$ cat config.mk
export PLATFORM = asap7
export DESIGN_NAME = shift_reg_param
export DESIGN_NICKNAME = d
export VERILOG_FILES = /design/src/rtl/shift_reg_param.sv
export SDC_FILE = /design/constraint.sdc
export NUM_CORES = 1
export LEC_CHECK = 0
export ABC_AREA = 1
export BUFFER_PORTS_ARGS = -buffer_cell BUFx2_ASAP7_75t_R
export CORE_MARGIN = 2.5
export CORE_UTILIZATION = 40
export CORNER = BC
export DETAILED_ROUTE_END_ITERATION = 10
export PLACE_DENSITY = 0.62
export REMOVE_ABC_BUFFERS = 1
export SYNTH_ARGS = -nofsm -noshare
export SYNTH_HDL_FRONTEND = slang
export SYNTH_SLANG_ARGS = --single-unit
$ cat constraint.sdc
# times in ps, capacitances in fF
create_clock -name clk -period 378 [get_ports clk]
set_input_delay 37.8 -clock clk [delete_from_list [all_inputs] [get_ports clk]]
set_output_delay 37.8 -clock clk [all_outputs]
set_load 10 [all_outputs]
$ cat src/rtl/shift_reg_param.sv
// ---------------------------------------------------------------------------
// shift_reg_param
//
// LED shift/rotate engine. A free-running tick divider produces a one-cycle
// shift strobe every DIV unpaused cycles; on each strobe the W-bit pattern is
// shifted or rotated according to the current mode. Four raw push-button
// keys are synchronised and edge-detected on chip.
//
// Ports:
//   clk   in   1    system clock, all state on its rising edge
//   rst   in   1    asynchronous active-low reset
//   key   in   4    raw active-high buttons:
//                     [0] serial data, [1] mode advance (rising edge),
//                     [2] clear (rising edge), [3] pause (level)
//   led   out  W    current pattern register
//   cnt   out  CW   tick divider value (CW = max(1, $clog2(DIV)))
//   en    out  1    one-cycle shift strobe
//   mode  out  2    current mode: 0 SHIFT_L, 1 SHIFT_R, 2 ROT_L, 3 ROT_R
//
// The mode output is the mode FSM state register itself, so the FSM state
// is always observable from outside the block.
// ---------------------------------------------------------------------------
module shift_reg_param #(
    parameter int W   = 8,
    parameter int DIV = 4,
    localparam int CW = (DIV > 2) ? $clog2(DIV) : 1
) (
    input  logic          clk,
    input  logic          rst,
    input  logic [3:0]    key,
    output logic [W-1:0]  led,
    output logic [CW-1:0] cnt,
    output logic          en,
    output logic [1:0]    mode
);

    typedef enum logic [1:0] {
        SHIFT_L = 2'd0,
        SHIFT_R = 2'd1,
        ROT_L   = 2'd2,
        ROT_R   = 2'd3
    } mode_t;

    localparam logic [CW-1:0] CNT_MAX = CW'(DIV - 1);

    // Two-flop synchroniser for every key.
    logic [3:0]    key_m_q;     // first (metastability) stage
    logic [3:0]    key_s_q;     // synchronised key levels
    // Edge-detect stage; only the two edge-triggered keys (mode, clear)
    // need a delayed copy.
    logic [2:1]    key_d_q;

    logic [W-1:0]  led_q,  led_d;
    logic [CW-1:0] cnt_q,  cnt_d;
    mode_t         mode_q, mode_d;

    logic          rise_mode;
    logic          rise_clr;
    logic          pause;
    logic          data_in;
    logic          en_c;

    always_comb begin
        rise_mode = key_s_q[1] & ~key_d_q[1];
        rise_clr  = key_s_q[2] & ~key_d_q[2];
        pause     = key_s_q[3];
        data_in   = key_s_q[0];

        // Decoded purely from flops so the strobe is glitch-free and exactly
        // one cycle wide.
        en_c = (cnt_q == CNT_MAX) & ~pause;

        // Divider: clear wins over pause, pause holds, otherwise wrap count.
        cnt_d = cnt_q;
        if (rise_clr) begin
            cnt_d = '0;
        end else if (!pause) begin
            cnt_d = (cnt_q == CNT_MAX) ? '0 : cnt_q + CW'(1);
        end

        // Pattern: clear wins over a coincident shift. The shift always uses
        // the registered (old) mode, so a mode change on a strobe cycle only
        // affects the following tick.
        led_d = led_q;
        if (rise_clr) begin
            led_d = '0;
        end else if (en_c) begin
            case (mode_q)
                SHIFT_L: led_d = {led_q[W-2:0], data_in};
                SHIFT_R: led_d = {data_in, led_q[W-1:1]};
                ROT_L:   led_d = {led_q[W-2:0], led_q[W-1]};
                ROT_R:   led_d = {led_q[0], led_q[W-1:1]};
                default: led_d = led_q;
            endcase
        end

        // Mode FSM: cyclic advance on each mode-key rising edge only.
        mode_d = mode_q;
        if (rise_mode) begin
            case (mode_q)
                SHIFT_L: mode_d = SHIFT_R;
                SHIFT_R: mode_d = ROT_L;
                ROT_L:   mode_d = ROT_R;
                ROT_R:   mode_d = SHIFT_L;
                default: mode_d = SHIFT_L;
            endcase
        end
    end

    always_ff @(posedge clk or negedge rst) begin
        if (!rst) begin
            key_m_q <= '0;
            key_s_q <= '0;
            key_d_q <= '0;
            led_q   <= '0;
            cnt_q   <= '0;
            mode_q  <= SHIFT_L;
        end else begin
            key_m_q <= key;
            key_s_q <= key_m_q;
            key_d_q <= key_s_q[2:1];
            led_q   <= led_d;
            cnt_q   <= cnt_d;
            mode_q  <= mode_d;
        end
    end

    assign led  = led_q;
    assign cnt  = cnt_q;
    assign en   = en_c;
    assign mode = mode_q;

endmodule

==> results of run 1 <==
[stage by stage]
stage / area, um2 / setup WS (ps) / hold WS, ps
4_1_cts: 20.4 / 136 / 8.16
2_1_floorplan: 17.1 / 181 / 20.9
3_5_place_dp: 19.7 / 178 / 31.5
3_3_place_gp: 19.7 / 180 / 30.9
6_report: 20.4 / 139 / 5.94
5_1_grt: 20.4 / 129 / 4.85
[per-layer routing]
metal / wire [um] / track usage / share of wire / vias to the layer above
M6: 0 / 0 / 0 / 0
M2: 112 / 0.0574 / 0.40 / 548
M1: - / - / - / 388
M4: 25 / 0.0165 / 0.090 / 12
M5: 10 / 0.00940 / 0.036 / 0
M3: 129 / 0.0524 / 0.47 / 32
M7: 0 / 0 / 0 / -
[state kept, by name, indices dropped and copies added (netlist names)]
name / cells
led: 8
key_m_q: 4
key_s_q: 4
cnt: 2
key_d_q: 2
mode: 2
[cell families (layout without fill, tap and decap cells)]
family / count (synthesis) / in the layout / share of synthesized area
simple gates: 50 / 50 / 0.332
flops: 22 / 22 / 0.509
buf+inv: 23 / 47 / 0.0721
compound gates: 9 / 9 / 0.0641
xor+xnor: 2 / 2 / 0.0196
other cells: 1 / 22 / 0.00267
[cell type report]
class / instances / area [um2]
inverter: 21 / 1.02
fill: 221 / 17.1
timing repair buffer: 22 / 1.60
tap: 44 / 1.28
clock buffer: 4 / 0.394
sequential: 22 / 8.34
multi-input combinational: 61 / 6.81
tie: 22 / 0.962
[synth_stat cells]
cell type,number,area (um2)
AND3x1,3,0.262
AOI21x1,7,0.816
BUFx2,1,0.0729
BUFx3,1,0.0875
DFFASRHQNx1,22,8.34
INVx1,17,0.744
INVx2,2,0.117
INVx3,1,0.0729
INVx4,1,0.0875
NAND2x1,33,2.89
NAND2x2,1,0.146
NAND3x1,10,1.60
NAND3x2,1,0.292
NOR2x1,1,0.0875
NOR3x1,1,0.160
OAI21x1,2,0.233
TIEHIx1,1,0.0437
XOR2x2,2,0.321
[critical path, delay by kind of cell, from the launching register on]
family | cells | cell delay, ps
buf+inv | 2 | 86
flops | 1 | 78
[worst min path at each step]
stage                                    start              endpoint  slack (ps)  cells after the start
final                                      rst    led[2]$_DFFE_PN0P_           6                      1
after global routing                       rst    led[2]$_DFFE_PN0P_           5                      1
after CTS                                  rst    led[2]$_DFFE_PN0P_           8                      1
after detailed placement  key_m_q[1]$_DFF_PN0_  key_s_q[1]$_DFF_PN0_          31                      1
after global placement    key_m_q[1]$_DFF_PN0_  key_s_q[1]$_DFF_PN0_          31                      1
after floorplan                            rst    cnt[0]$_DFFE_PN0P_          21                      0
[power by group through the flow]
| stage | Sequential, W | Clock [W] | Combinational (W) |
|---|---|---|---|
| after floorplan | 0.0000968 | 0 | 0.0000900 |
| after CTS | 0.0000962 | 0.0000505 | 0.000109 |
| after detailed placement | 0.0000985 | 0 | 0.000108 |
| final | 0.0000959 | 0.0000491 | 0.000108 |
| after global routing | 0.0000974 | 0.0000525 | 0.000113 |
| after global placement | 0.0000979 | 0 | 0.000108 |
[timing repair]
item                                   CTS  global route
hold buffers                             4             0
endpoints found under the hold margin    4             0
setup buffers                            0             0
==> results_dict.tcl, run 1 <==
set metrics [dict create \
    status "finished clean" \
    wirelength_um 277 \
    cts_made_buffers 3 \
    hold_viol 0 \
    syn_to_final_growth_pct 24.7 \
    crit_slowest_cell "DFFASRHQNx1" \
    gr-total-overflow 0 \
    r2r_slack_ps 181 \
    syn_avg_cell_area_um2 0.153 \
    grt_use_total 0.0278 \
    final-setup-viol-count 0 \
    die_h_um 11.4 \
    dp_hpwl_um 218 \
    dp.cells 188 \
    worst_pin_slew_ps 132 \
    port_buffers 18 \
    pwr-share-clk 0.194 \
    coreArea_um2 37.5 \
    io_pins 19 \
    grt_pass1_vias 965 \
    slew_viol_final 0 \
    crit_path_end "mode[0]" \
    synth_cells 107 \
    fin_cells 196 \
    rsz0062_at_grt "no" \
    dr.pass1.iters 2 \
    ir_worst_vdd_mv 3.70 \
    drc 0 \
    drt_iter0_markers 21 \
    grt_max_degree 23 \
    fin_nets 159 \
    die_x_um 11.4 \
    power.total_w 0.000253 \
    clk_pin_slew_worst_paths_ps 27 \
    vias_per_cell 5.00 \
    rows 22 \
    criticalPathCategory "reg2out" \
    ys_warn_count 1 \
    p_per_area_nw_per_um2 12400 \
    ys_ff_latch 22 \
    dr_total_vias 980 \
    synth_area_um2 16.4 \
    hold_path.class "in2async" \
    drt.antenna.violating_nets 0 \
    cp-start-kind "flop" \
    clk_latency_ps 35 \
    path_max_fanout 11 \
    r2r_end "led[5]$_DFFE_PN0P_" \
    antennaDiodeCount 0 \
    seq_area_frac_synth 0.509 \
    cts_root_buf "BUFx2" \
    clock_sinks 22 \
    critical_path.cell_chain "INVx1 > BUFx2" \
    tns_ps 0 \
    relSlewSlack 0.589 \
    cts_tree "done" \
    avgRoutedWirePerCell_um 1.41 \
    skew_ps 2.79 \
    p_leak_nw 9.38 \
    final_common_cell "NAND2x1" \
    combPwrFrac 0.426 \
    netSwitchingPower_w 0.000119 \
    rr_worst_depth 6 \
    layout_min_cycle_time_ps 239 \
    drive_gt1_frac 0.224 \
    dieArea_um2 130 \
    r2r_start "key_s_q[2]$_DFF_PN0_" \
    layout_common_cells "NAND2x1 (33), BUFx2 (25), DFFASRHQNx1 (22), TIEHIx1 (22), INVx1 (17)" \
    cp-end-kind "primary output" \
    slowest_delay_ps 78 \
    crit_path_start "mode[0]$_DFFE_PN0P_" \
    cts_resized 0 \
    required_ps 340 \
    h-tree-depth 1 \
    start_util 0.436 \
    grt_pass1_wl_um 453 \
    gp_congestion 0.472 \
    clk_path_buf_depth 2 \
    post_synth_num_cell_types 18 \
    utilization 0.544 \
    seqPwrFrac 0.379 \
    drv_cap 0 \
    arrival_ps 201 \
    period_share 0.633 \
    fmax_ghz 4.18 \
    cellInternalPower_w 0.000134 \
    p_sw_frac 0.472 \
]
Note: power is estimated with default switching activity, not from simulation.
==> run 2, diff against run 1 <==
Clock period 378 ps to 224 ps, I/O delays scaled along.
==> results_dict.tcl, run 2 (synthesis results as in run 1) <==
set metrics [dict create \
    status "finished clean" \
    p_per_area_nw_per_um2 20200 \
    grt_use_total 0.0293 \
    drv_cap 0 \
    final.setup.worst_slack_ps 34.1 \
    hold_viol 0 \
    r2r_slack_ps 60 \
    die_h_um 11.4 \
    coreArea_um2 37.5 \
    p_leak_nw 9.66 \
    start_util 0.436 \
    io_pins 19 \
    fmax_ghz 5.27 \
    criticalPathCategory "reg2out" \
    drt.antenna.violating_nets 0 \
    fin_nets 166 \
    drive_gt1_frac 0.258 \
    clk_latency_ps 36 \
    slew_viol_final 0 \
    crit_path_end "en" \
    largest_reg_flops 8 \
    hold_path.class "in2async" \
    final-setup-viol-count 0 \
    r2r_end "led[4]$_DFFE_PN0P_" \
    grt_max_degree 23 \
    cts_root_buf "BUFx2" \
    cp-start-kind "flop" \
    wirelength_um 281 \
    grt_pass1_vias 1014 \
    cts_made_buffers 3 \
    dr.pass1.iters 3 \
    dieArea_um2 130 \
    die_x_um 11.4 \
    rsz0062_at_grt "no" \
    layout_common_cells "NAND2x1 (33), BUFx2 (30), DFFASRHQNx1 (22), TIEHIx1 (22), INVx1 (17)" \
    path_max_fanout 3 \
    dp_hpwl_um 221 \
    clk_path_buf_depth 2 \
    period_share 0.848 \
    fillerInstances 229 \
    grt_pass1_wl_um 474 \
    clk_pin_slew_worst_paths_ps 28 \
    gp_congestion 0.469 \
    vias_per_cell 4.88 \
    h-tree-depth 1 \
    avgRoutedWirePerCell_um 1.38 \
    cts_setup_buffers 0 \
    power.total_w 0.000420 \
    clock_sinks 22 \
    cts_tree "done" \
    r2r_start "key_s_q[2]$_DFF_PN0_" \
    design_area_um2 20.8 \
    required_ps 202 \
    m2_length_um 113 \
    syn_to_final_growth_pct 27.3 \
    rows 22 \
    postPlaceCellArea_um2 19.9 \
    relSlewSlack 0.768 \
    drc 0 \
    worst_pin_slew_ps 74.3 \
    rr_worst_depth 6 \
    port_buffers 18 \
    gr-total-overflow 0 \
    cp-end-kind "primary output" \
    m3_length_um 135 \
    layout_min_cycle_time_ps 190 \
    pre_cts_slack_ps 64.5 \
    drt_iter0_markers 18 \
    skew_ps 3.00 \
    arrival_ps 167 \
    tns_ps 0 \
    wl_m4_um 23 \
    antennaDiodeCount 0 \
    dr_total_vias 991 \
    crit_path_start "key_s_q[3]$_DFF_PN0_" \
    ir_worst_vdd_mv 5.54 \
    final_common_cell "NAND2x1" \
]
[run 2: layout make-up]
type,count,area [um2],area share
timing repair buffer,29,2.14,0.103
clock buffer,3,0.219,0.0105
multi-input combinational,61,6.81,0.327
tie,22,0.962,0.0462
clock inverter,1,0.0729,0.00350
sequential,22,8.34,0.400
tap,44,1.28,0.0615
inverter,21,1.02,0.0490
[run 2: how the worst min path moves through the flow]
stage | to | slack [ps]
floorplan | cnt[0]$_DFFE_PN0P_ | 5
global placement | key_m_q[0]$_DFF_PN0_ | 24
detailed placement | key_m_q[2]$_DFF_PN0_ | 24
CTS | led[2]$_DFFE_PN0P_ | 3
global route | led[2]$_DFFE_PN0P_ | 0.7
finish | led[3]$_DFFE_PN0P_ | 1
[run 2: worst max-delay path: stages (launching register included)]
cell,delay (ps)
DFFASRHQNx1,58
INVx1,19
NOR3x1,20
BUFx2,32
[run 2: layer usage]
metal,part of all wire,track usage
M7,0,0
M6,0,0
M5,0.028,0.0101
M4,0.082,0.0162
M3,0.48,0.0557
M2,0.40,0.0607
[run 2: timing repair]
action | CTS | global route
gates resized for setup | 0 | 0
hold endpoints to repair | 26 | 0
hold buffers | 9 | 0
[run 2: per-stage QoR]
step                 util  hold WS, ps  cells
floorplan               -         5.50    126
global placement    0.530         23.6    190
detailed placement  0.530         23.6    190
CTS                 0.556         3.39    203
global route        0.556        0.716    203
finish              0.556         1.37    203
[run 2: power by group]
part	total, W	switching, W	internal, W
combinational	0.000204	0.000146	0.0000574
clock	0.0000687	0.0000478	0.0000209
sequential	0.000148	0.0000127	0.000135
==> run 3, diff against run 2 <==
Settings changed: ABC_AREA 1 to 0, PLACE_DENSITY 0.62 to 0.65.
Clock period 224 ps to 170 ps, I/O delays scaled along.
==> results_dict.tcl, run 3 <==
set metrics [dict create \
    path_depth 3 \
    dieArea_um2 117 \
    fmax_ghz 6.09 \
    clk_pin_slew_worst_paths_ps 27 \
    drt.antenna.violating_nets 0 \
    p_leak_nw 8.28 \
    layout_min_cycle_time_ps 164 \
    final_common_cell "BUFx2" \
    fillerInstances 161 \
    cts_tree "done" \
    skew_ps 2.70 \
    clk_latency_ps 35 \
    clk_path_buf_depth 2 \
    async_flop_share 1.00 \
    final-seq-area_um2 8.34 \
    final-setup-viol-count 0 \
    post_synth_num_cell_types 17 \
    io_pins 19 \
    cp-start-kind "flop" \
    required_ps 153 \
    seq_area_frac_synth 0.615 \
    cts_root_buf "BUFx2" \
    largest_reg_flops 8 \
    ir_worst_vdd_mv 15.0 \
    grt_use_total 0.0272 \
    ys_warn_count 1 \
    layout_common_cells "BUFx2 (35), DFFASRHQNx1 (22), TIEHIx1 (22)" \
    drt_iter0_markers 16 \
    start_util 0.435 \
    hold_path.class "in2reg" \
    port_buffers 18 \
    path_max_fanout 3 \
    coreArea_um2 31.2 \
    dr.pass1.iters 2 \
    cp_top_family "flip-flops" \
    synth_comb_area_leader "simple AND/OR/NAND/NOR gates" \
    status "finished clean" \
    rsz0062_at_grt "no" \
    p_per_area_nw_per_um2 29300 \
    grt_max_degree 20 \
    drive_gt1_frac 0.386 \
    relSlewSlack 0.803 \
    die_h_um 10.8 \
    synth_cells 80 \
    yosysMostFrequentCell "DFFASRHQNx1" \
    fin_nets 147 \
    ys_ff_latch 22 \
    gr-total-overflow 0 \
    syn_to_final_growth_pct 36.6 \
    holdPathStages 3 \
    yosys.area.top_type_share 0.615 \
    gp_congestion 0.449 \
    synth_fa_ha_area_frac 0 \
    synth_compound_area_frac 0.125 \
    hold_viol 0 \
    dr_total_vias 883 \
    synth_area_leaders "DFFASRHQNx1 (62%), NAND2x1 (9.0%), AO32x1 (5.2%)" \
    cts_made_buffers 3 \
    clock_sinks 22 \
    worst_pin_slew_ps 63.0 \
    tns_ps 0 \
    ys.flop_type "DFFASRHQNx1" \
    cp-end-kind "primary output" \
    h-tree-depth 1 \
    grt_pass1_vias 852 \
    die_x_um 10.8 \
    multi_input_area_um2 3.88 \
    utilization 0.593 \
    criticalPathCategory "reg2out" \
    drc 0 \
    synthTopCellsByCount "DFFASRHQNx1 (22), INVx1 (16), NAND2x1 (14), AO32x1 (6)" \
    dp_hpwl_um 187 \
    syn_avg_cell_area_um2 0.169 \
    antennaDiodeCount 0 \
    slowest_delay_ps 54 \
    critical_path.cell_chain "INVx4 > AND3x4 > BUFx2" \
    period_share 0.965 \
    final.setup.worst_slack_ps 5.90 \
    path_buf_inv 2 \
    rr_worst_depth 4 \
    slew_viol_final 0 \
    synthSimpleGateAreaFrac 0.138 \
    synth_top_area_cell "DFFASRHQNx1" \
    vias_per_cell 4.91 \
    synth_area_um2 13.6 \
    rows 20 \
    wirelength_um 244 \
    pre_cts_slack_ps 21.3 \
    synth_xor_area_frac 0.0237 \
    crit_slowest_cell "DFFASRHQNx1" \
    avgRoutedWirePerCell_um 1.36 \
    grt_pass1_wl_um 400 \
    arrival_ps 147 \
    drv_cap 0 \
]
[run 3: area by class of cell]
cell class,count,share of cell area
tie cells,22,0.0520
repair buffers,36,0.148
inverters,19,0.0559
flip-flops and latches,22,0.450
multi-input cells,37,0.209
clock buffers,4,0.0213
well taps,40,0.0630
[run 3: cells by family (layout without fill, tap and decap cells)]
kind of cell	after synthesis	after routing
xor+xnor	2	2
other cells	1	22
flops	22	22
compound gates	15	15
buf+inv	20	59
simple gates	20	20
[run 3: worst paths after layout]
check	from	endpoint	slack [ps]
max	cnt[0]$_DFFE_PN0P_	en	6
min	key[1]	key_m_q[1]$_DFF_PN0_	2
max reg2reg	cnt[0]$_DFFE_PN0P_	led[6]$_DFFE_PN0P_	27
min reg2reg	key_m_q[0]$_DFF_PN0_	key_s_q[0]$_DFF_PN0_	32
max in group asynchronous	rst	led[2]$_DFFE_PN0P_	118
min in group asynchronous	rst	led[0]$_DFFE_PN0P_	9
[run 3: per-layer routing]
layer / GRT usage / part of all wire / wire [um] / up-vias
M1: - / - / - / 349
M4: 0.0170 / 0.094 / 23 / 12
M7: 0 / 0 / 0 / -
M3: 0.0513 / 0.46 / 113 / 46
M6: 0 / 0 / 0 / 0
M5: 0.00938 / 0.025 / 6 / 0
M2: 0.0556 / 0.41 / 100 / 476
[run 3: metrics by stage]
step	instance area [um2]	cells	total power [W]	hold WS, ps
detailed placement	16.8	159	0.000425	18.2
global placement	16.8	159	0.000423	18.2
finish	18.5	180	0.000543	1.79
CTS	18.2	176	0.000543	0.750
global route	18.5	180	0.000563	0.0976
floorplan	14.2	100	0.000382	0.0965
[run 3: worst min-delay path, stage by stage]
cell	delay (ps)
BUFx2	10
BUFx2	12
BUFx2	12
[run 3: what timing repair did]
action,4_1_cts,5_1_grt
hold buffers,11,3
setup endpoints to repair,1,1
gates resized for setup,0,0
pin swaps,0,0
setup buffers,2,1
endpoints found under the hold margin,26,3
[run 3: report_power, final]
part           leakage [nW]  switching (W)  internal [W]
Combinational          5.53       0.000146     0.0000901
Clock                 0.283      0.0000582     0.0000505
Sequential             2.47      0.0000215      0.000177
Total                  8.28       0.000225      0.000318
